This design was run with modified .lib files in place of the original ASAP7 PDK's. Gate delays, capacitances and power were changed (see the excerpt below), so these are not the results of the original ASAP7. The PDK's .lef, .gds and wire RC files are unchanged.

$ cat config.mk
export PLATFORM = asap7
export DESIGN_NAME = alu_seq_flat
export DESIGN_NICKNAME = d
export VERILOG_FILES = /design/src/rtl/alu_seq_pkg.sv /design/src/rtl/alu_seq_if.sv /design/src/rtl/alu_comb.sv /design/src/rtl/alu_seq.sv /design/src/flat_wrapper.sv
export SDC_FILE = /design/constraint.sdc
export NUM_CORES = 1
export LEC_CHECK = 0
export ABC_AREA = 1
export BUFFER_PORTS_ARGS = -buffer_cell BUFx2_ASAP7_75t_R
export CAP_MARGIN = 30
export CORE_ASPECT_RATIO = 2
export CORE_UTILIZATION = 41
export CORNER = TC
export DETAILED_ROUTE_END_ITERATION = 8
export HOLD_SLACK_MARGIN = 2.0
export PLACE_DENSITY = 0.72
export SKIP_LAST_GASP = 1
export SLEW_MARGIN = 20
export SYNTH_ARGS = -nofsm -noshare
export SYNTH_HDL_FRONTEND = slang
export SYNTH_SLANG_ARGS = --single-unit
export TC_NLDM_LIB_FILES = /design/modified/asap7sc7p5t_AO_RVT_TT_nldm_211120.lib /design/modified/asap7sc7p5t_INVBUF_RVT_TT_nldm_220122.lib /design/modified/asap7sc7p5t_OA_RVT_TT_nldm_211120.lib /design/modified/asap7sc7p5t_SIMPLE_RVT_TT_nldm_211120.lib /design/modified/asap7sc7p5t_SEQ_RVT_TT_nldm_220123.lib
$ cat constraint.sdc
# times in ps, capacitances in fF
create_clock -name clk -period 390 [get_ports clk]
set_input_delay 117 -clock clk [delete_from_list [all_inputs] [get_ports clk]]
set_output_delay 117 -clock clk [all_outputs]
set_load 5 [all_outputs]
$ cat src/rtl/alu_seq_pkg.sv
`default_nettype none
//------------------------------------------------------------------------------
// Module  : alu_seq_pkg
// Purpose : Shared definitions for the sequential ALU: the full 16-entry CPU
//           opcode map, the flag-register bit indices and the FSM state type.
// Ports   : none (package)
// Revision: 1.0 - initial release
//------------------------------------------------------------------------------
package alu_seq_pkg;

    // Original eight opcodes of the 4-bit CPU ALU
    localparam logic [3:0] OP_AND   = 4'h0;
    localparam logic [3:0] OP_OR    = 4'h1;
    localparam logic [3:0] OP_XOR   = 4'h2;
    localparam logic [3:0] OP_NOT_A = 4'h3;
    localparam logic [3:0] OP_INC_A = 4'h4;
    localparam logic [3:0] OP_DEC_A = 4'h5;
    localparam logic [3:0] OP_SHL_A = 4'h6;
    localparam logic [3:0] OP_SHR_A = 4'h7;
    // Carry-chained arithmetic
    localparam logic [3:0] OP_ADD   = 4'h8;
    localparam logic [3:0] OP_SUB   = 4'h9;
    localparam logic [3:0] OP_ADC   = 4'hA;
    localparam logic [3:0] OP_SBC   = 4'hB;
    // Iterative multi-bit shifts; they occupy the whole 4'b11xx quadrant
    localparam logic [3:0] OP_SHL_N = 4'hC;
    localparam logic [3:0] OP_SHR_N = 4'hD;
    localparam logic [3:0] OP_ASR_N = 4'hE;
    localparam logic [3:0] OP_ROL_N = 4'hF;

    // Bit positions in the CPU flag register
    localparam int FLAG_Z    = 0;
    localparam int FLAG_C    = 1;
    localparam int FLAG_N    = 2;
    localparam int FLAG_V    = 3;
    localparam int NUM_FLAGS = 4;

    typedef enum logic [0:0] {
        ST_IDLE  = 1'b0,
        ST_SHIFT = 1'b1
    } state_t;

    // True for the opcodes that run through the one-bit-per-cycle shifter
    function automatic logic is_iter_op(input logic [3:0] op);
        return (op[3:2] == 2'b11);
    endfunction

endpackage
`default_nettype wire

$ cat src/rtl/alu_seq_if.sv
`default_nettype none
//------------------------------------------------------------------------------
// Module  : alu_seq_if
// Purpose : Request/response bundle between the CPU core and alu_seq.
// Ports   : master drives start/opcode/a/b/shamt and observes ready, c,
//           zf/cf/nf/vf and done; slave is the ALU side.
// Revision: 1.0 - initial release
//------------------------------------------------------------------------------
interface alu_seq_if #(
    parameter int WIDTH = 8
);
    localparam int SHW = $clog2(WIDTH);

    logic             start;
    logic             ready;
    logic [3:0]       opcode;
    logic [WIDTH-1:0] a;
    logic [WIDTH-1:0] b;
    logic [SHW-1:0]   shamt;
    logic [WIDTH-1:0] c;
    logic             zf;
    logic             cf;
    logic             nf;
    logic             vf;
    logic             done;

    modport master (
        output start, opcode, a, b, shamt,
        input  ready, c, zf, cf, nf, vf, done
    );

    modport slave (
        input  start, opcode, a, b, shamt,
        output ready, c, zf, cf, nf, vf, done
    );

endinterface
`default_nettype wire

$ cat src/rtl/alu_comb.sv
`default_nettype none
//------------------------------------------------------------------------------
// Module  : alu_comb
// Purpose : Combinational WIDTH-bit datapath. Computes every single-cycle
//           operation and, for the iterative opcodes, exactly one shift step
//           of operand a.
// Ports   : op   - operation code
//           a, b - operands (a is the work value for a shift step)
//           cin  - stored carry flag, consumed by ADC/SBC
//           res  - result
//           cout - carry / borrow / bit shifted or rotated out
//           vout - signed overflow (arithmetic ops only)
// Revision: 1.0 - initial release
//------------------------------------------------------------------------------
module alu_comb
    import alu_seq_pkg::*;
#(
    parameter int WIDTH = 8
) (
    input  wire logic [3:0]       op,
    input  wire logic [WIDTH-1:0] a,
    input  wire logic [WIDTH-1:0] b,
    input  wire logic             cin,
    output logic      [WIDTH-1:0] res,
    output logic                  cout,
    output logic                  vout
);

    localparam int MSB = WIDTH - 1;

    // One guard bit above the datapath catches carry out / borrow
    logic [WIDTH:0] w_sum;
    logic [WIDTH:0] w_ext_a;
    logic [WIDTH:0] w_ext_b;
    logic [WIDTH:0] w_ext_cin;
    logic [WIDTH:0] w_ext_one;

    assign w_ext_a   = {1'b0, a};
    assign w_ext_b   = {1'b0, b};
    assign w_ext_cin = {{WIDTH{1'b0}}, cin};
    assign w_ext_one = {{WIDTH{1'b0}}, 1'b1};

    always_comb begin
        w_sum = '0;
        res   = '0;
        cout  = 1'b0;
        vout  = 1'b0;
        case (op)
            OP_AND:   res = a & b;
            OP_OR:    res = a | b;
            OP_XOR:   res = a ^ b;
            OP_NOT_A: res = ~a;
            OP_INC_A: begin
                w_sum = w_ext_a + w_ext_one;
                res   = w_sum[MSB:0];
                cout  = w_sum[WIDTH];
                vout  = ~a[MSB] & res[MSB];
            end
            OP_DEC_A: begin
                // Borrow out of the guard bit is set exactly when a == 0
                w_sum = w_ext_a - w_ext_one;
                res   = w_sum[MSB:0];
                cout  = w_sum[WIDTH];
                vout  = a[MSB] & ~res[MSB];
            end
            OP_SHL_A: begin
                res  = {a[MSB-1:0], 1'b0};
                cout = a[MSB];
            end
            OP_SHR_A: begin
                res  = {1'b0, a[MSB:1]};
                cout = a[0];
            end
            OP_ADD, OP_ADC: begin
                w_sum = w_ext_a + w_ext_b + ((op == OP_ADC) ? w_ext_cin : '0);
                res   = w_sum[MSB:0];
                cout  = w_sum[WIDTH];
                vout  = (a[MSB] == b[MSB]) && (res[MSB] != a[MSB]);
            end
            OP_SUB, OP_SBC: begin
                w_sum = w_ext_a - w_ext_b - ((op == OP_SBC) ? w_ext_cin : '0);
                res   = w_sum[MSB:0];
                cout  = w_sum[WIDTH];
                vout  = (a[MSB] != b[MSB]) && (res[MSB] != a[MSB]);
            end
            // Single step of the iterative shifter
            OP_SHL_N: begin
                res  = {a[MSB-1:0], 1'b0};
                cout = a[MSB];
            end
            OP_SHR_N: begin
                res  = {1'b0, a[MSB:1]};
                cout = a[0];
            end
            OP_ASR_N: begin
                res  = {a[MSB], a[MSB:1]};
                cout = a[0];
            end
            OP_ROL_N: begin
                // The reported bit is the one that lands in the LSB
                res  = {a[MSB-1:0], a[MSB]};
                cout = a[MSB];
            end
            default: begin
                res  = '0;
                cout = 1'b0;
            end
        endcase
    end

endmodule
`default_nettype wire

$ cat src/rtl/alu_seq.sv
`default_nettype none
//------------------------------------------------------------------------------
// Module  : alu_seq
// Purpose : Registered WIDTH-bit ALU with carry chaining through the stored
//           carry flag and an iterative one-bit-per-cycle shift/rotate unit.
//           Single-cycle ops complete on the accept edge; *_N ops with n > 1
//           continue in SHIFT for n-1 further edges.
// Ports   : clk   - system clock, rising edge
//           reset - asynchronous active-high reset
//           bus   - alu_seq_if slave: start/ready handshake, opcode, a, b,
//                   shamt in; c, zf, cf, nf, vf and done pulse out
// Revision: 1.0 - initial release
//------------------------------------------------------------------------------
module alu_seq
    import alu_seq_pkg::*;
#(
    parameter int WIDTH = 8
) (
    input  wire logic clk,
    input  wire logic reset,
    alu_seq_if.slave  bus
);

    localparam int SHW = $clog2(WIDTH);

    state_t               r_state;
    state_t               w_state_nxt;
    logic [3:0]           r_op;
    logic [3:0]           w_op_nxt;
    logic [WIDTH-1:0]     r_work;
    logic [WIDTH-1:0]     w_work_nxt;
    logic [SHW-1:0]       r_count;
    logic [SHW-1:0]       w_count_nxt;
    logic [WIDTH-1:0]     r_c;
    logic [WIDTH-1:0]     w_c_nxt;
    logic [NUM_FLAGS-1:0] r_flags;
    logic [NUM_FLAGS-1:0] w_flags_nxt;
    logic                 r_done;
    logic                 w_done_nxt;

    logic                 w_accept;
    logic [3:0]           w_alu_op;
    logic [WIDTH-1:0]     w_alu_a;
    logic [WIDTH-1:0]     w_alu_res;
    logic                 w_alu_cout;
    logic                 w_alu_vout;

    function automatic logic [NUM_FLAGS-1:0] mk_flags(
        input logic [WIDTH-1:0] res,
        input logic             carry,
        input logic             ovf
    );
        logic [NUM_FLAGS-1:0] f;
        f         = '0;
        f[FLAG_Z] = (res == '0);
        f[FLAG_C] = carry;
        f[FLAG_N] = res[WIDTH-1];
        f[FLAG_V] = ovf;
        return f;
    endfunction

    assign w_accept = bus.start && (r_state == ST_IDLE);

    // One datapath instance serves both the accept edge (fresh operands)
    // and every later shift step (stored op and work register).
    assign w_alu_op = (r_state == ST_SHIFT) ? r_op   : bus.opcode;
    assign w_alu_a  = (r_state == ST_SHIFT) ? r_work : bus.a;

    alu_comb #(
        .WIDTH (WIDTH)
    ) u_alu_comb (
        .op   (w_alu_op),
        .a    (w_alu_a),
        .b    (bus.b),
        .cin  (r_flags[FLAG_C]),
        .res  (w_alu_res),
        .cout (w_alu_cout),
        .vout (w_alu_vout)
    );

    always_ff @(posedge clk or posedge reset) begin
        if (reset) begin
            r_state <= ST_IDLE;
            r_op    <= '0;
            r_work  <= '0;
            r_count <= '0;
            r_c     <= '0;
            r_flags <= '0;
            r_done  <= 1'b0;
        end else begin
            r_state <= w_state_nxt;
            r_op    <= w_op_nxt;
            r_work  <= w_work_nxt;
            r_count <= w_count_nxt;
            r_c     <= w_c_nxt;
            r_flags <= w_flags_nxt;
            r_done  <= w_done_nxt;
        end
    end

    always_comb begin
        w_state_nxt = r_state;
        w_op_nxt    = r_op;
        w_work_nxt  = r_work;
        w_count_nxt = r_count;
        w_c_nxt     = r_c;
        w_flags_nxt = r_flags;
        w_done_nxt  = 1'b0;

        case (r_state)
            ST_IDLE: begin
                if (w_accept) begin
                    if (is_iter_op(bus.opcode) && (bus.shamt == '0)) begin
                        // Zero-length shift passes a straight through
                        w_c_nxt     = bus.a;
                        w_flags_nxt = mk_flags(bus.a, 1'b0, 1'b0);
                        w_done_nxt  = 1'b1;
                    end else if (is_iter_op(bus.opcode) &&
                                 (bus.shamt != SHW'(1))) begin
                        // Step 1 happens now; n-1 steps remain
                        w_work_nxt  = w_alu_res;
                        w_count_nxt = bus.shamt - SHW'(1);
                        w_op_nxt    = bus.opcode;
                        w_state_nxt = ST_SHIFT;
                    end else begin
                        w_c_nxt     = w_alu_res;
                        w_flags_nxt = mk_flags(w_alu_res, w_alu_cout, w_alu_vout);
                        w_done_nxt  = 1'b1;
                    end
                end
            end
            ST_SHIFT: begin
                w_work_nxt  = w_alu_res;
                w_count_nxt = r_count - SHW'(1);
                if (r_count == SHW'(1)) begin
                    w_c_nxt     = w_alu_res;
                    w_flags_nxt = mk_flags(w_alu_res, w_alu_cout, w_alu_vout);
                    w_done_nxt  = 1'b1;
                    w_state_nxt = ST_IDLE;
                end
            end
            default: w_state_nxt = ST_IDLE;
        endcase
    end

    assign bus.ready = (r_state == ST_IDLE);
    assign bus.c     = r_c;
    assign bus.zf    = r_flags[FLAG_Z];
    assign bus.cf    = r_flags[FLAG_C];
    assign bus.nf    = r_flags[FLAG_N];
    assign bus.vf    = r_flags[FLAG_V];
    assign bus.done  = r_done;

endmodule
`default_nettype wire

$ cat src/flat_wrapper.sv
// flat-port wrapper written by rule: the top's interface ports become plain ports
module alu_seq_flat import alu_seq_pkg::*;
#(
    parameter int WIDTH = 8
)
  (clk, reset, bus_start, bus_opcode, bus_a, bus_b, bus_shamt, bus_ready, bus_c, bus_zf, bus_cf, bus_nf, bus_vf, bus_done);
  alu_seq_if #(.WIDTH(WIDTH)) bus_i ();
  input  wire logic clk;
  input  wire logic reset;
  input wire logic [$bits(bus_i.start)-1:0] bus_start;
  input wire logic [$bits(bus_i.opcode)-1:0] bus_opcode;
  input wire logic [$bits(bus_i.a)-1:0] bus_a;
  input wire logic [$bits(bus_i.b)-1:0] bus_b;
  input wire logic [$bits(bus_i.shamt)-1:0] bus_shamt;
  output wire logic [$bits(bus_i.ready)-1:0] bus_ready;
  output wire logic [$bits(bus_i.c)-1:0] bus_c;
  output wire logic [$bits(bus_i.zf)-1:0] bus_zf;
  output wire logic [$bits(bus_i.cf)-1:0] bus_cf;
  output wire logic [$bits(bus_i.nf)-1:0] bus_nf;
  output wire logic [$bits(bus_i.vf)-1:0] bus_vf;
  output wire logic [$bits(bus_i.done)-1:0] bus_done;
  assign bus_i.start = bus_start;
  assign bus_i.opcode = bus_opcode;
  assign bus_i.a = bus_a;
  assign bus_i.b = bus_b;
  assign bus_i.shamt = bus_shamt;
  assign bus_ready = bus_i.ready;
  assign bus_c = bus_i.c;
  assign bus_zf = bus_i.zf;
  assign bus_cf = bus_i.cf;
  assign bus_nf = bus_i.nf;
  assign bus_vf = bus_i.vf;
  assign bus_done = bus_i.done;
  alu_seq #(.WIDTH(WIDTH)) u_core (.clk(clk), .reset(reset), .bus(bus_i));
endmodule
$ cat asap7_excerpts/config.mk
# From asap7/config.mk (excerpt)
# A value set with ?= is a default, which the design's own settings replace.
export DONT_USE_CELLS          = *x1p*_ASAP7* *xp*_ASAP7*
export DONT_USE_CELLS          += SDF* ICG*
export PLACE_DENSITY ?= 0.60
export MIN_ROUTING_LAYER       ?= M2
export MIN_CLK_ROUTING_LAYER   ?= M4
export MAX_ROUTING_LAYER       ?= M7
$ cat asap7_excerpts/tech.lef
# From asap7/lef/asap7_tech_1x_201209.lef (excerpt)
LAYER M1
  TYPE ROUTING ;
  DIRECTION VERTICAL ;
  PITCH 0.036 ;
  WIDTH 0.018 ;
END M1
LAYER M2
  TYPE ROUTING ;
  DIRECTION HORIZONTAL ;
  WIDTH 0.018 ;
  PITCH 0.045 0.036 ;
END M2
LAYER M3
  TYPE ROUTING ;
  DIRECTION VERTICAL ;
  PITCH 0.036 ;
  WIDTH 0.018 ;
END M3
LAYER M4
  TYPE ROUTING ;
  DIRECTION HORIZONTAL ;
  PITCH 0.048 ;
  WIDTH 0.024 ;
END M4
LAYER M5
  TYPE ROUTING ;
  DIRECTION VERTICAL ;
  PITCH 0.048 ;
  WIDTH 0.024 ;
END M5
LAYER M6
  TYPE ROUTING ;
  DIRECTION HORIZONTAL ;
  PITCH 0.064 ;
  WIDTH 0.032 ;
END M6
LAYER M7
  TYPE ROUTING ;
  DIRECTION VERTICAL ;
  PITCH 0.064 ;
  WIDTH 0.032 ;
  TYPE ROUTING ;
  DIRECTION VERTICAL ;
END M7
# From asap7/lef/asap7sc7p5t_28_R_1x_220121a.lef (excerpt)
SITE asap7sc7p5t
  CLASS CORE ;
  SIZE 0.054 BY 0.270 ;
END asap7sc7p5t
$ cat asap7_excerpts/setRC.tcl
# From asap7/setRC.tcl (excerpt)
# Resistance in kohm and capacitance in fF, per um of wire. Final timing uses extracted values instead.
set_layer_rc -layer M2 -resistance 4.62311E-02 -capacitance 1.84542E-01
set_layer_rc -layer M3 -resistance 3.63251E-02 -capacitance 1.53955E-01
set_layer_rc -layer M4 -resistance 2.03083E-02 -capacitance 1.89434E-01
set_layer_rc -layer M5 -resistance 1.93005E-02 -capacitance 1.71593E-01
set_layer_rc -layer M6 -resistance 1.18619E-02 -capacitance 1.76146E-01
set_layer_rc -layer M7 -resistance 1.25311E-02 -capacitance 1.47030E-01
set_wire_rc -signal -resistance 3.23151E-02 -capacitance 1.73323E-01
set_wire_rc -clock -resistance 5.13971E-02 -capacitance 1.44549E-01
$ cat asap7_excerpts/modified/cells.lib
/* modified .lib: these are not the original PDK's values */
/* An excerpt, not the whole library; the values are the modified ones that the flow read. Cells:
   for some kinds of gate, the type with the most total area after synthesis of the first run. It
   also covers part of the worst setup path after layout of the first run. Some of that path's arcs
   have their delay table, with only the index points near the path's slews and loads. Where several
   tables fit an arc's edges, the slowest sets its delay; tables that set no delay on this path are
   left out. The other tables are samples, cut to their first index points. All files have the units
   and conditions of the first. Other cells, attributes and tables are omitted. */
/* /design/modified/asap7sc7p5t_AO_RVT_TT_nldm_211120.lib (modified) */
library (asap7sc7p5t_AO_RVT_TT_nldm_211120) {
  delay_model : table_lookup;
  capacitive_load_unit (1,ff);
  leakage_power_unit : "1pW";
  time_unit : "1ps";
  voltage_unit : "1V";
  input_threshold_pct_fall : 50;
  input_threshold_pct_rise : 50;
  nom_voltage : 0.7;
  output_threshold_pct_fall : 50;
  output_threshold_pct_rise : 50;
  slew_lower_threshold_pct_fall : 10;
  slew_lower_threshold_pct_rise : 10;
  slew_upper_threshold_pct_fall : 90;
  slew_upper_threshold_pct_rise : 90;
  lu_table_template (delay_template_7x7_x1) {
    variable_1 : input_net_transition;
    variable_2 : total_output_net_capacitance;
  }
  cell (AO21x1_ASAP7_75t_R) {
    area : 0.08748;
    leakage_power () {
      value : 179.573;
    }
    pin (Y) {
      direction : output;
      function : "(A1 * A2) + (B)";
      max_capacitance : 46.08;
    }
    pin (A1) {
      direction : input;
      capacitance : 0.700592;
    }
    pin (A2) {
      direction : input;
      capacitance : 0.718225;
    }
    pin (B) {
      direction : input;
      capacitance : 0.719129;
    }
  }
  cell (AOI21x1_ASAP7_75t_R) {
    area : 0.11664;
    pin (Y) {
      direction : output;
      function : "(!A1 * !B) + (!A2 * !B)";
      max_capacitance : 23.04;
      timing () {
        related_pin : "A2";
        timing_sense : negative_unate;
        timing_type : combinational;
        cell_rise (delay_template_7x7_x1) {
          index_1 ("5, 10");
          index_2 ("0.36, 0.72, 1.44");
          values ( \
            "5.81874, 6.76724, 8.63445", \
            "6.7353, 7.6723, 9.56254" \
          );
        }
      }
    }
    pin (A1) {
      direction : input;
      capacitance : 1.40178;
    }
    pin (A2) {
      direction : input;
      capacitance : 1.21374;
    }
    pin (B) {
      direction : input;
      capacitance : 1.42931;
    }
  }
}
/* /design/modified/asap7sc7p5t_INVBUF_RVT_TT_nldm_220122.lib (modified) */
library (asap7sc7p5t_INVBUF_RVT_TT_nldm_211120) {
  lu_table_template (delay_template_7x7_x1) {
    variable_1 : input_net_transition;
    variable_2 : total_output_net_capacitance;
  }
  cell (BUFx2_ASAP7_75t_R) {
    area : 0.0729;
    leakage_power () {
      value : 218.282;
    }
    pin (Y) {
      direction : output;
      function : "A";
      max_capacitance : 92.16;
      timing () {
        related_pin : "A";
        timing_sense : positive_unate;
        timing_type : combinational;
        cell_fall (delay_template_7x7_x1) {
          index_1 ("5, 10, 20");
          index_2 ("1.44, 2.88, 5.76");
          values ( \
            "13.113, 15.2776, 19.0142", \
            "14.3096, 16.4895, 20.2266", \
            "16.9224, 19.0416, 22.731" \
          );
        }
      }
    }
    pin (A) {
      direction : input;
      capacitance : 0.715934;
    }
  }
  cell (INVx1_ASAP7_75t_R) {
    area : 0.04374;
    leakage_power () {
      value : 83.9004;
    }
    pin (Y) {
      direction : output;
      function : "!A";
      max_capacitance : 46.08;
      timing () {
        related_pin : "A";
        timing_sense : negative_unate;
        timing_type : combinational;
        cell_fall (delay_template_7x7_x1) {
          index_1 ("5, 10");
          index_2 ("0.72, 1.44");
          values ( \
            "3.06264, 4.28207", \
            "3.93364, 5.1814" \
          );
        }
      }
    }
    pin (A) {
      direction : input;
      capacitance : 0.843102;
    }
  }
}
/* /design/modified/asap7sc7p5t_OA_RVT_TT_nldm_211120.lib (modified) */
library (asap7sc7p5t_OA_RVT_TT_nldm_211120) {
  lu_table_template (delay_template_7x7_x1) {
    variable_1 : input_net_transition;
    variable_2 : total_output_net_capacitance;
  }
  power_lut_template (power_template_7x7_x1) {
    variable_1 : input_transition_time;
    variable_2 : total_output_net_capacitance;
  }
  cell (OAI21x1_ASAP7_75t_R) {
    area : 0.11664;
    leakage_power () {
      value : 282.972;
    }
    pin (Y) {
      direction : output;
      function : "(!A1 * !A2) + (!B)";
      max_capacitance : 46.08;
      timing () {
        related_pin : "A2";
        timing_sense : negative_unate;
        timing_type : combinational;
        cell_rise (delay_template_7x7_x1) {
          index_1 ("5, 10");
          index_2 ("1.44, 2.88");
          values ( \
            "7.90098, 11.278", \
            "8.72094, 12.1099" \
          );
        }
      }
      internal_power () {
        related_pin : "B";
        when : "(!A1 * A2)";
        rise_power (power_template_7x7_x1) {
          index_1 ("5, 10");
          index_2 ("0.72, 1.44, 2.88");
          values ( \
            "0.244812, 0.247441, 0.251666", \
            "0.237681, 0.242443, 0.244174" \
          );
        }
      }
    }
    pin (A1) {
      direction : input;
      capacitance : 1.26814;
    }
    pin (A2) {
      direction : input;
      capacitance : 1.08585;
    }
    pin (B) {
      direction : input;
      capacitance : 1.42579;
    }
  }
}
/* /design/modified/asap7sc7p5t_SIMPLE_RVT_TT_nldm_211120.lib (modified) */
library (asap7sc7p5t_SIMPLE_RVT_TT_nldm_211120) {
  lu_table_template (delay_template_7x7_x1) {
    variable_1 : input_net_transition;
    variable_2 : total_output_net_capacitance;
  }
  power_lut_template (power_template_7x7_x1) {
    variable_1 : input_transition_time;
    variable_2 : total_output_net_capacitance;
  }
  cell (AND2x2_ASAP7_75t_R) {
    area : 0.08748;
    leakage_power () {
      value : 236.662;
    }
    pin (Y) {
      direction : output;
      function : "(A * B)";
      max_capacitance : 92.16;
      internal_power () {
        related_pin : "B";
        rise_power (power_template_7x7_x1) {
          index_1 ("5, 10, 20");
          index_2 ("1.44, 2.88, 5.76");
          values ( \
            "0.136576, 0.142759, 0.14909", \
            "0.133938, 0.140053, 0.146529", \
            "0.129186, 0.132735, 0.138383" \
          );
        }
      }
    }
    pin (A) {
      direction : input;
      capacitance : 0.536492;
    }
    pin (B) {
      direction : input;
      capacitance : 0.584217;
    }
  }
  cell (AND3x1_ASAP7_75t_R) {
    area : 0.08748;
    pin (Y) {
      direction : output;
      function : "(A * B * C)";
      max_capacitance : 46.08;
      timing () {
        related_pin : "C";
        timing_sense : positive_unate;
        timing_type : combinational;
        cell_rise (delay_template_7x7_x1) {
          index_1 ("5, 10");
          index_2 ("0.72, 1.44");
          values ( \
            "14.214, 16.5007", \
            "14.8135, 17.0963" \
          );
        }
      }
    }
    pin (A) {
      direction : input;
      capacitance : 0.654628;
    }
    pin (B) {
      direction : input;
      capacitance : 0.613847;
    }
    pin (C) {
      direction : input;
      capacitance : 0.613042;
    }
  }
  cell (FAx1_ASAP7_75t_R) {
    area : 0.20412;
    leakage_power () {
      value : 538.96;
    }
    pin (CON) {
      direction : output;
      function : "(!A * !B) + (!A * !CI) + (!B * !CI)";
      max_capacitance : 46.08;
      timing () {
        related_pin : "CI";
        timing_sense : negative_unate;
        timing_type : combinational;
        when : "(!A * B)";
        cell_rise (delay_template_7x7_x1) {
          index_1 ("5, 10");
          index_2 ("1.44, 2.88, 5.76");
          values ( \
            "17.0512, 25.0459, 40.8822", \
            "18.1143, 26.1157, 42.1006" \
          );
        }
      }
    }
    pin (SN) {
      direction : output;
      function : "(A * B * !CI) + (A * !B * CI) + (!A * B * CI) + (!A * !B * !CI)";
      max_capacitance : 46.08;
    }
    pin (A) {
      direction : input;
      capacitance : 2.101;
    }
    pin (B) {
      direction : input;
      capacitance : 2.29622;
    }
    pin (CI) {
      direction : input;
      capacitance : 1.71863;
    }
  }
  cell (NAND2x1_ASAP7_75t_R) {
    area : 0.08748;
    leakage_power () {
      value : 115.869;
    }
    pin (Y) {
      direction : output;
      function : "(!A) + (!B)";
      max_capacitance : 46.08;
      timing () {
        related_pin : "B";
        timing_sense : negative_unate;
        timing_type : combinational;
        cell_rise (delay_template_7x7_x1) {
          index_1 ("10, 20, 40");
          index_2 ("2.88, 5.76, 11.52");
          values ( \
            "17.1381, 27.533, 48.0525", \
            "20.3864, 30.7354, 51.3781", \
            "26.8976, 37.6346, 58.1416" \
          );
        }
      }
    }
    pin (A) {
      direction : input;
      capacitance : 0.950576;
    }
    pin (B) {
      direction : input;
      capacitance : 0.950718;
    }
  }
  cell (NOR2x1_ASAP7_75t_R) {
    area : 0.08748;
    leakage_power () {
      value : 169.87;
    }
    pin (Y) {
      direction : output;
      function : "(!A * !B)";
      max_capacitance : 46.08;
      timing () {
        related_pin : "A";
        timing_sense : negative_unate;
        timing_type : combinational;
        cell_rise (delay_template_7x7_x1) {
          index_1 ("5, 10");
          index_2 ("0.72, 1.44");
          values ( \
            "8.64141, 11.2537", \
            "10.0414, 12.6743" \
          );
        }
      }
    }
    pin (A) {
      direction : input;
      capacitance : 1.17159;
    }
    pin (B) {
      direction : input;
      capacitance : 1.1901;
    }
  }
  cell (OR3x1_ASAP7_75t_R) {
    area : 0.08748;
    leakage_power () {
      value : 132.374;
    }
    pin (Y) {
      direction : output;
      function : "(A) + (B) + (C)";
      max_capacitance : 46.08;
      timing () {
        related_pin : "A";
        timing_sense : positive_unate;
        timing_type : combinational;
        cell_rise (delay_template_7x7_x1) {
          index_1 ("5, 10, 20");
          index_2 ("0.72, 1.44");
          values ( \
            "8.91415, 10.9645", \
            "10.0369, 12.0834", \
            "11.9631, 14.0146" \
          );
        }
      }
    }
    pin (A) {
      direction : input;
      capacitance : 0.792622;
    }
    pin (B) {
      direction : input;
      capacitance : 0.741103;
    }
    pin (C) {
      direction : input;
      capacitance : 0.741486;
    }
  }
  cell (TIEHIx1_ASAP7_75t_R) {
    area : 0.04374;
    leakage_power () {
      value : 1.75367;
    }
    pin (H) {
      direction : output;
      function : "1";
    }
  }
  cell (XOR2x2_ASAP7_75t_R) {
    area : 0.16038;
    leakage_power () {
      value : 370.907;
    }
    pin (Y) {
      direction : output;
      function : "(A * !B) + (!A * B)";
      max_capacitance : 92.16;
      timing () {
        related_pin : "A";
        timing_sense : positive_unate;
        timing_type : combinational;
        when : "!B";
        cell_rise (delay_template_7x7_x1) {
          index_1 ("5, 10");
          index_2 ("1.44, 2.88");
          values ( \
            "12.3186, 14.4077", \
            "12.9637, 15.0514" \
          );
        }
      }
    }
    pin (A) {
      direction : input;
      capacitance : 1.19709;
    }
    pin (B) {
      direction : input;
      capacitance : 1.26364;
    }
  }
}
/* /design/modified/asap7sc7p5t_SEQ_RVT_TT_nldm_220123.lib (modified) */
library (asap7sc7p5t_SEQ_RVT_TT_nldm_220123) {
  lu_table_template (delay_template_7x7) {
    variable_1 : input_net_transition;
    variable_2 : total_output_net_capacitance;
  }
  power_lut_template (passive_power_template_7x1) {
    variable_1 : input_transition_time;
  }
  cell (DFFASRHQNx1_ASAP7_75t_R) {
    area : 0.37908;
    leakage_power () {
      value : 372.236;
    }
    pin (QN) {
      direction : output;
      function : "IQN";
      max_capacitance : 46.08;
      timing () {
        related_pin : "CLK";
        timing_sense : non_unate;
        timing_type : rising_edge;
        cell_rise (delay_template_7x7) {
          index_1 ("5, 10, 20");
          index_2 ("0.72, 1.44, 2.88");
          values ( \
            "34.8745, 38.4014, 44.2011", \
            "36.0473, 39.573, 45.3767", \
            "38.3289, 41.8664, 47.6639" \
          );
        }
      }
    }
    pin (CLK) {
      direction : input;
      capacitance : 0.486044;
      internal_power () {
        when : "(!D * !RESETN * !SETN * !QN)";
        rise_power (passive_power_template_7x1) {
          index_1 ("5, 10, 20");
          values ( \
            "0.210941, 0.208645, 0.20479" \
          );
        }
      }
    }
    pin (D) {
      direction : input;
      capacitance : 0.589763;
    }
    pin (RESETN) {
      direction : input;
      capacitance : 0.776779;
    }
    pin (SETN) {
      direction : input;
      capacitance : 1.13342;
    }
    ff (IQN,IQNN) {
      clear : "!SETN";
      clocked_on : "CLK";
      next_state : "!D";
      preset : "!RESETN";
    }
  }
}
# results with the modified .lib
# The excerpt's cells in the synthesized netlist of the first run
# synth_cells_by_type
cell	count	area_um2
DFFASRHQNx1	28	10.614
OAI21x1	66	7.698
AND2x2	60	5.249
AND3x1	52	4.549
NAND2x1	48	4.199
INVx1	86	3.762
AO21x1	39	3.412
AOI21x1	21	2.449
NOR2x1	25	2.187
OR3x1	21	1.837
XOR2x2	7	1.123
FAx1	4	0.816
BUFx2	8	0.583
TIEHIx1	1	0.044
types not in the excerpt (25)	85	10.731
total	551	59.253

# Cell delays on the worst setup path of the routed design of the first run
# Loads are pin plus wire capacitance. Wire resistance can move a delay away from a plain table lookup.
# layout_path_start
kind	input port to flip-flop
port_arrival_ps	117.0
# layout_path_arcs
cell	pins	edge_in_out	input_wire_delay_ps	input_slew_ps	load_cap_fF	arc_delay_ps
BUFx2	A->Y	fall->fall	0.0	0.2	3.50	14.8
NAND2x1	B->Y	fall->rise	0.2	12.0	3.36	19.3
AND2x2	A->Y	rise->rise	0.4	35.8	1.48	16.0
AND2x2	A->Y	rise->rise	0.1	7.6	1.56	12.5
AND3x1	B->Y	rise->rise	0.1	7.5	3.08	21.0
OAI21x1	A2->Y	rise->fall	0.3	20.4	2.70	10.2
AND2x2	B->Y	fall->fall	0.6	14.3	2.05	14.3
FAx1	CI->CON	fall->rise	0.2	7.5	2.54	23.7
FAx1	CON->SN	rise->fall	0.0	44.3	1.55	17.1
AOI22x1	A1->Y	fall->rise	0.1	35.0	0.63	13.3
AND2x2	B->Y	rise->rise	0.0	14.7	0.93	12.9
AND3x1	A->Y	rise->rise	0.1	5.8	1.00	14.4
INVx1	A->Y	rise->fall	0.1	9.2	1.19	4.6
OAI21x1	A2->Y	fall->rise	0.1	5.5	1.88	9.0
AND2x2	B->Y	rise->rise	0.2	14.3	0.80	12.6
AND3x1	C->Y	rise->rise	0.1	5.5	1.21	15.8
AND2x2	B->Y	rise->rise	0.2	10.4	1.49	12.9
OAI21x1	B->Y	rise->fall	0.1	7.3	1.28	6.3
AOI21x1	A2->Y	fall->rise	0.1	8.7	0.72	7.4
# layout_capture
arrival_time_ps	378.2
required_ps	417.7
setup_slack_ps	39.5

# results with the modified .lib
==> flow_summary.yaml, run 1 <==
routing:
  via_count: 5053
  wl_m4_um: 78
  ant_nets: 0
  wl_m3_um: 977
  wl_per_cell_um: 2.08
  drc: 0
  wirelength_um: 1560
  wl_m2_um: 423
  drt-vias-per-instance: 6.75
  dr.pass1.iters: 3
  drtIter0Drc: 88
worst_setup_path:
  crit_slowest_cell: "FAx1"
  cp_max_fo: 4
  crit_path_frequent_cell: "AND2x2"
  required_ps: 418
  max_stage_delay_ps: 41
  worst_setup_path_start_kind: "input port"
  arrival_ps: 378
  worstPathCellList: "BUFx2 > NAND2x1 > AND2x2 > AND2x2 > AND3x1 > OAI21x1 > AND2x2 > FAx1 > AOI22x1 > AND2x2 > AND3x1 > INVx1 > OAI21x1 > AND2x2 > AND3x1 > AND2x2 > OAI21x1 > AOI21x1"
  cp-end-kind: "register"
  timing_worst_setup_path_type: "input port to register"
die:
  die_y_um: 19
  die-area_um2: 200
  pin_count: 40
  initial_core_util: 0.420
  rows: 62
  chipWidth_um: 10.5
  core_area_um2: 141
logic_synthesis:
  synth-seq-cells: 28
  ys.flop_type: "DFFASRHQNx1"
  ys_seq_area_frac: 0.179
  syn_area_um2: 59.3
  synth.distinct_cells: 39
  async_flop_share: 1.00
  ys.warnings.count: 1
  syn_inst: 551
  synth_area_per_cell_um2: 0.108
clock_network:
  clockBufferDepth: 2
  cts_resized: 0
  cts_buffers: 3
  post-cts-setup-buffer-count: 0
  root_buffer: "BUFx4"
  cts_tree: "done"
  hold_buffers: 0
  insertion_delay_ps: 41
  cts.sinks: 28
  clk_pin_slew_worst_paths_ps: 22
  htreeDepth: 1
layout:
  syn_to_final_growth_pct: 13.7
  drive_gt1_frac: 0.269
  fillers: 797
  final_common_cell: "INVx1"
  regArea_um2: 10.6
  multi_input_area_um2: 42.8
  fin_cells: 749
  final_area_um2: 67.3
  num_antenna_cells: 0
  fin_nets: 656
  mostFrequentLayoutCells: "INVx1, OAI21x1, AND2x2"
power_and_ir_drop:
  power.switching_uw: 859
  pwr-share-seq: 0.107
  p_leak_uw: 0.0814
  power_density_mw_per_mm2: 20100
  comb_power_share: 0.867
  clkPwrFrac: 0.026
  power.total_uw: 1360
  p_sw_frac: 0.634
  ir_drop_uv: 4450
  p_int_uw: 496
outcome:
  status: "completed"
global_routing:
  grt.overflow.total: 0
  grt_pass1_wl_um: 2400
  grt_util_all_layers: 0.0954
  grt_max_degree: 31
  grt_pass1_vias: 4770
placed_design:
  port_buffers: 39
  placedCellCount: 745
  placed_cell_area_um2: 67.0
  dp_hpwl_um: 1350
  place.gp.congestion: 0.588
min_path:
  min_path_type: "register to register"
sta:
  tightestPinTransition_ps: 135
  clock_skew_ps: 3.05
  fmax_ghz: 2.85
  hold_viol: 0
  fin_crit_sh: 0.899
  slew_headroom: 0.579
  fin_crit_ps: 350
  drv_slew: 0
  tns_ps: 0
  setup_viol: 0
  rsz0062_at_grt: "false"
run:
  maxCapViolCount: 0
-- per-layer routing --
layer  global-route usage  vias to the layer above  share of wire
M6                      0                        0              0
M5                 0.0383                        0          0.051
M3                  0.250                      278           0.63
M7                      0                        -              0
M2                  0.153                     2772           0.27
M4                0.00912                       49          0.050
M1                      -                     1954              -
-- worst max-delay path: cells and delay by family --
family / cells / cell delay [ps]
adder cells (fa/ha/maj): 1 / 41
buffers and inverters: 2 / 19
AO/OA/AOI/OAI: 5 / 46
AND/OR/NAND/NOR: 10 / 152
-- metrics by stage --
step | hold slack (ps) | utilization | setup WS [ps]
global route | 38.9 | 0.478 | 31.9
floorplan | 37.0 | - | 24.6
detailed placement | 38.4 | 0.475 | 1.54
CTS | 38.0 | 0.478 | 42.1
finish | 37.8 | 0.478 | 39.5
global placement | 37.8 | 0.475 | 3.70
-- sequential cells by signal (all words and copies together), names as in the netlist --
register / count
u_core.r_count: 3
u_core.r_flags: 4
u_core.r_work: 8
u_core.bus.c: 7
u_core.r_state: 1
u_core.bus.done: 1
u_core.r_op: 4
-- final cells by class --
| type | instances | area share |
|---|---|---|
| clock inverter | 1 | 0.000866 |
| timing repair buffer | 60 | 0.0704 |
| tap | 124 | 0.0537 |
| multi-input combinational | 415 | 0.635 |
| inverter | 90 | 0.0593 |
| clock buffer | 3 | 0.00455 |
| sequential | 28 | 0.158 |
| tie | 28 | 0.0182 |
-- synthesized netlist by cell type, types with 8 or more instances --
| library cell | n | area share |
|---|---|---|
| AOI21x1 | 21 | 0.041 |
| AND4x1 | 9 | 0.016 |
| OR3x1 | 21 | 0.031 |
| AO21x1 | 39 | 0.058 |
| NOR2x1 | 25 | 0.037 |
| AOI22x1 | 8 | 0.020 |
| BUFx2 | 8 | 0.0098 |
| DFFASRHQNx1 | 28 | 0.18 |
| OA21x2 | 11 | 0.019 |
| NAND2x1 | 48 | 0.071 |
| OAI21x1 | 66 | 0.13 |
| AND2x2 | 60 | 0.089 |
| AND3x1 | 52 | 0.077 |
| OAI22x1 | 8 | 0.020 |
| INVx1 | 86 | 0.063 |
-- path summary, 6_finish.rpt --
check	from	endpoint	slack [ps]	cells after the start
setup / recovery	bus_opcode[0]	u_core.r_flags[0]	40	18
hold / removal	u_core.r_flags[1]	u_core.r_flags[1]	38	1
setup reg to reg	u_core.r_state	u_core.r_flags[0]	41	18
hold reg to reg	u_core.r_flags[1]	u_core.r_flags[1]	38	1
max in group asynchronous	reset	u_core.r_op[0]	254	2
min in group asynchronous	reset	u_core.bus.done	107	2
-- kinds of logic (layout without fill, tap and decap cells) --
family / Yosys count / after routing / share of synthesized area
buffers and inverters: 107 / 154 / 0.0979
adder cells (fa/ha/maj): 5 / 5 / 0.0160
XOR/XNOR: 11 / 11 / 0.0298
AND/OR/NAND/NOR: 233 / 233 / 0.357
other: 1 / 28 / 0.000738
flip-flops: 28 / 28 / 0.179
AO/OA/AOI/OAI: 166 / 166 / 0.319
-- power groups by stage --
stage,clock [uW],sequential (uW),combinational [uW]
2_1_floorplan,0,144,1000
5_1_grt,37.9,147,1220
6_report,34.8,145,1180
3_5_place_dp,0,147,1160
4_1_cts,35.7,145,1170
3_3_place_gp,0,145,1150
Note: power is estimated with default switching activity, not from simulation.
==> run 2, diff against run 1 <==
CORE_UTILIZATION = 30   (was 41)
PLACE_DENSITY = 0.6   (was 0.72)
clock period = 330 ps   (was 390 ps; I/O delays follow)
# results with the modified .lib
==> run 2 against run 1 <==
Compared with the run above:
- the flow now finishes with violations (negative setup slack)
- count of clock-buffer cells in the layout is the same
- combinational power grew 28%
- core utilization shrank 9.5 points
- total power grew 27%
- sequential share of layout area shrank 1.5 points
- register-to-register slack lost 44 ps
- clock power grew 11%
- routed wire length grew 13%
- critical path depth is the same
==> flow_summary.yaml, run 2 (synthesis gave the netlist of run 1 again) <==
global_routing:
  grt_pass1_wl_um: 2660
  grt_pass1_vias: 5059
  grt_max_degree: 29
  grt_util_all_layers: 0.0839
  grt.overflow.total: 0
clock_network:
  cts_tree: "done"
  cts.sinks: 28
  clk_pin_slew_worst_paths_ps: 20
  htreeDepth: 1
  cts_buffers: 3
  clockBufferDepth: 2
  root_buffer: "BUFx4"
  insertion_delay_ps: 40
layout:
  largest_reg_flops: 8
  fin_nets: 723
  regArea_um2: 10.6
  regMostFlops: "u_core.r_work"
  drive_gt1_frac: 0.347
  multi_input_area_um2: 43.1
  fillers: 1068
  mostFrequentLayoutCells: "INVx1, BUFx3, OAI21x1"
  syn_to_final_growth_pct: 25.8
  fin_util: 0.383
  final_area_um2: 74.5
  num_antenna_cells: 0
  final_common_cell: "INVx1"
sta:
  hold_viol: 0
  hold_slack_ps: 37.4
  worst_slack_ps: -3.54
  clock_skew_ps: 2.65
  setup_viol: 1
  fin_crit_sh: 1.01
  rsz0062_at_grt: "true"
  slew_headroom: 0.554
  tightestPinTransition_ps: 143
  drv_slew: 0
  fmax_ghz: 3.00
  fin_crit_ps: 334
worst_setup_path:
  worst_setup_path_start_kind: "register"
  required_ps: 357
  cp-end-kind: "register"
  arrival_ps: 361
  timing_worst_setup_path_type: "register to register"
  cp_max_fo: 8
die:
  pin_count: 40
  rows: 73
  core_area_um2: 195
  initial_core_util: 0.304
  die-area_um2: 261
  chipWidth_um: 11.9
  die_y_um: 21.9
power_and_ir_drop:
  ir_drop_uv: 5070
  power_density_mw_per_mm2: 23100
  p_leak_uw: 0.0980
routing:
  drt-vias-per-instance: 6.31
  drtIter0Drc: 29
  via_count: 5278
  dr.pass1.iters: 4
  wl_m3_um: 1140
  wl_m2_um: 475
  wl_per_cell_um: 2.11
  ant_nets: 0
  drc: 0
  wirelength_um: 1760
  wl_m4_um: 63
outcome:
  violations: "negative setup slack"
  status: "finished, violations left"
placed_design:
  place.gp.congestion: 0.619
  port_buffers: 39
  placed_cell_area_um2: 73.6
  dp_hpwl_um: 1560
min_path:
  min_path_type: "register to register"
run:
  maxCapViolCount: 0
run 2: cell count changes in the layout (fill, tap and decap cells not counted), sizes merged:
cell | before | now
BUF | 63 | 130
INV | 91 | 90
run 2: final cells by class:
| type | count | area share |
|---|---|---|
| Inverter | 90 | 0.0540 |
| Tap cell | 146 | 0.0571 |
| Timing Repair Buffer | 127 | 0.148 |
| Clock buffer | 3 | 0.00411 |
| Tie cell | 28 | 0.0164 |
| Multi-Input combinational cell | 415 | 0.578 |
| Sequential cell | 28 | 0.142 |
run 2: worst paths after layout:
path	from	endpoint	slack [ps]	cells after the start
worst max-delay path	u_core.r_state	u_core.r_flags[0]	-4	18
worst min-delay path	u_core.r_flags[1]	u_core.r_flags[1]	37	1
worst max register to register	u_core.r_state	u_core.r_flags[0]	-4	18
worst min register to register	u_core.r_flags[1]	u_core.r_flags[1]	37	1
max in group asynchronous	reset	u_core.r_op[0]	210	2
min in group asynchronous	reset	u_core.bus.done	88	2
run 2: critical path, cell delays in order, from the launching register on:
cell and delay, ps:
DFFASRHQNx1 54, BUFx6f 21, BUFx3 17, OAI21x1 12, AND3x2 20, AND3x2 20
OAI21x1 7, AND2x2 14, FAx1 39, AOI22x1 13, AND2x2 13, AND3x1 14
INVx1 5, OAI21x1 9, AND2x2 12, AND3x1 17, AND2x2 14, OAI21x1 6
AOI21x1 7
run 2: metrics by stage:
| stage | std cells | setup TNS (ps) | power (uW) | setup WS (ps) |
|---|---|---|---|---|
| 4_1_cts | 837 | 0 | 1720 | 0.0636 |
| 6_report | 837 | -3.54 | 1720 | -3.54 |
| 2_1_floorplan | 578 | -16.2 | 1370 | -16.2 |
| 5_1_grt | 837 | -10.0 | 1790 | -10.0 |
| 3_5_place_dp | 830 | -272 | 1660 | -39.8 |
| 3_3_place_gp | 830 | -256 | 1660 | -39.0 |
run 2: report_power, final:
part / internal [uW] / switching, uW / leakage [uW]
combinational: 510 / 1000 / 0.0911
sequential: 132 / 38.4 / 0.00625
clock: 8.25 / 30.2 / 0.000573
total: 650 / 1070 / 0.0980
run 2: metal layers:
layer | GRT usage | share of wire
M2 | 0.127 | 0.27
M3 | 0.227 | 0.65
M4 | 0.00738 | 0.036
M5 | 0.0296 | 0.049
M6 | 0 | 0
M7 | 0 | 0
run 2: repair_timing:
item                                    4_1_cts  5_1_grt
gates resized for setup                      10        0
hold buffers                                  0        0
setup buffers                                 3        0
endpoints found under the setup margin        1        1
pin swaps                                     6        0
cloned                                        1        0
==> run 3, diff against run 2 <==
SETUP_SLACK_MARGIN = 40.0   (was default)
# results with the modified .lib
==> run 3 against run 2 <==
Compared with the run above:
- the flow now finishes without violations
- core utilization up 0.71 points
- register-to-register slack improved by 8 ps
- design area grew 1.9%
- hold slack got worse by 0.30 ps
- clock power rose by 14%
- routed wire length about the same
- global-route usage about the same
- clock skew fell by 0.28 ps
- maximum frequency increased by 2.4%
- largest power group unchanged
==> flow_summary.yaml, run 3 (synthesis gave the netlist of run 1 again) <==
power_and_ir_drop:
  comb_power_share: 0.878
  ir_drop_uv: 4960
  power.switching_uw: 1080
  power.total_uw: 1760
  clkPwrFrac: 0.025
  power_density_mw_per_mm2: 23100
  p_leak_uw: 0.102
  p_sw_frac: 0.616
  p_int_uw: 674
  pwr-share-seq: 0.097
layout:
  mostFrequentLayoutCells: "INVx1, BUFx3, OAI21x1"
  drive_gt1_frac: 0.363
  final_common_cell: "INVx1"
  fin_nets: 726
  syn_to_final_growth_pct: 28.1
  regMostFlops: "u_core.r_work"
  largest_reg_flops: 8
  final_area_um2: 75.9
  num_antenna_cells: 0
global_routing:
  grt_pass1_wl_um: 2670
  grt_util_all_layers: 0.0840
  grt.overflow.total: 0
  grt_max_degree: 29
  grt_pass1_vias: 5140
sta:
  worst_slack_ps: 4.41
  tightestPinTransition_ps: 137
  fin_crit_sh: 0.987
  setup_viol: 0
  hold_slack_ps: 37.1
  rsz0062_at_grt: "true"
  hold_viol: 0
  fin_crit_ps: 326
  slew_headroom: 0.573
  clock_skew_ps: 2.37
  drv_slew: 0
  fmax_ghz: 3.07
die:
  rows: 73
  die_y_um: 21.9
  core_area_um2: 195
  initial_core_util: 0.304
  pin_count: 40
  die-area_um2: 261
  chipWidth_um: 11.9
worst_setup_path:
  worstPathCellList: "BUFx3 > BUFx6f > INVx4 > AND2x2 > OAI21x1 > AND2x2 > AND3x1 > OAI21x1 > AND2x2 > FAx1 > AOI22x1 > AND2x2 > AND3x1 > INVx1 > OAI21x1 > AND2x2 > AND3x1 > AND2x2 > OAI21x1 > AOI21x1"
  arrival_ps: 355
  timing_worst_setup_path_type: "register to register"
  cp-end-kind: "register"
  r2r_end: "u_core.r_flags[0]"
  r2r_slack_ps: 4
  crit_buf_inv: 4
  required_ps: 359
  crit_path_frequent_cell: "AND2x2"
  max_stage_delay_ps: 42
  cpLargestDelayFamily: "simple AND/OR/NAND/NOR gates"
  worst_setup_path_start_kind: "register"
  r2r.worst_path.cells: 20
  r2r-start: "u_core.r_state"
  cp_max_fo: 10
  crit_slowest_cell: "FAx1"
clock_network:
  cts_buffers: 3
  root_buffer: "BUFx4"
  clk_pin_slew_worst_paths_ps: 21
  clockBufferDepth: 2
  cts_tree: "done"
  hold_buffers: 0
  insertion_delay_ps: 40
  htreeDepth: 1
  cts.sinks: 28
placed_design:
  port_buffers: 39
  place.gp.congestion: 0.608
  placed_cell_area_um2: 73.7
  preCtsSetupSlack_ps: -32.9
  dp_hpwl_um: 1530
min_path:
  min_path_type: "register to register"
  min_path_cells: 1
  min_from: "u_core.r_flags[1]"
  holdPathEnd: "u_core.r_flags[1]"
routing:
  ant_nets: 0
  via_count: 5228
  dr.pass1.iters: 4
  drc: 0
  wirelength_um: 1760
  drtIter0Drc: 84
  drt-vias-per-instance: 6.22
  wl_per_cell_um: 2.10
run:
  maxCapViolCount: 0
outcome:
  status: "completed"
[run 3: cell count changes in the layout (fill, tap and decap cells not counted), moves of 2 or more]
cell / change
NOR2x1: -2
AND3x1: -2
AO21x1: -2
NAND2x1: -2
AND2x4: +5
NAND2x2: +2
AND2x2: -5
AO21x2: +2
BUFx6f: +2
NOR2x2: +2
[run 3: per-layer routing]
layer / wire [um] / GRT usage
M7: 0 / 0
M6: 0 / 0
M5: 96 / 0.0348
M4: 66 / 0.00801
M3: 1140 / 0.226
M2: 461 / 0.125
[run 3: worst reg2reg max path: cells and delay by family (launching register included)]
family / cells / stage delay, ps
and+or+nand+nor: 9 / 128
AOI/OAI and AO/OA: 6 / 53
buffers and inverters: 4 / 51
adders and majority gates: 1 / 42
DFF: 1 / 39
[run 3: final cells by class]
cell class	count	area [um^2]
Clock buffer	4	0.423
Timing Repair Buffer	130	11.6
Sequential cell	28	10.6
Inverter	90	4.02
Multi-Input combinational cell	415	43.8
Tie cell	28	1.22
Tap cell	146	4.26
Fill cell	1048	119
[run 3: worst max-delay path by stage]
stage | startpoint | cells past startpoint | to | slack [ps]
2_1_floorplan | u_core.r_state | 20 | u_core.r_flags[0] | -16
3_3_place_gp | bus_opcode[2] | 18 | u_core.r_flags[0] | -31
3_5_place_dp | bus_opcode[2] | 18 | u_core.r_flags[0] | -33
4_1_cts | u_core.r_state | 20 | u_core.r_flags[0] | 6
5_1_grt | u_core.r_state | 20 | u_core.r_flags[0] | -7
6_report | u_core.r_state | 20 | u_core.r_flags[0] | 4
[run 3: per-stage QoR]
step	TNS, ps	util	instances
CTS	0	0.387	837
finish	0	0.390	841
global route	-6.55	0.390	841
global placement	-175	0.378	825
floorplan	-16.1	-	578
detailed placement	-189	0.378	825
[run 3: timing repair]
item | 4_1_cts | 5_1_grt
gates cloned | 2 | 0
setup buffers | 6 | 4
endpoints found under the setup margin | 16 | 18
gates resized for setup | 13 | 4
pin swaps | 12 | 6
[run 3: power groups by stage]
stage / sequential, uW / combinational (uW) / clock (uW)
floorplan: 171 / 1200 / 0
global placement: 173 / 1490 / 0
detailed placement: 174 / 1500 / 0
CTS: 171 / 1530 / 45.4
global route: 174 / 1610 / 47.8
finish: 171 / 1540 / 43.9
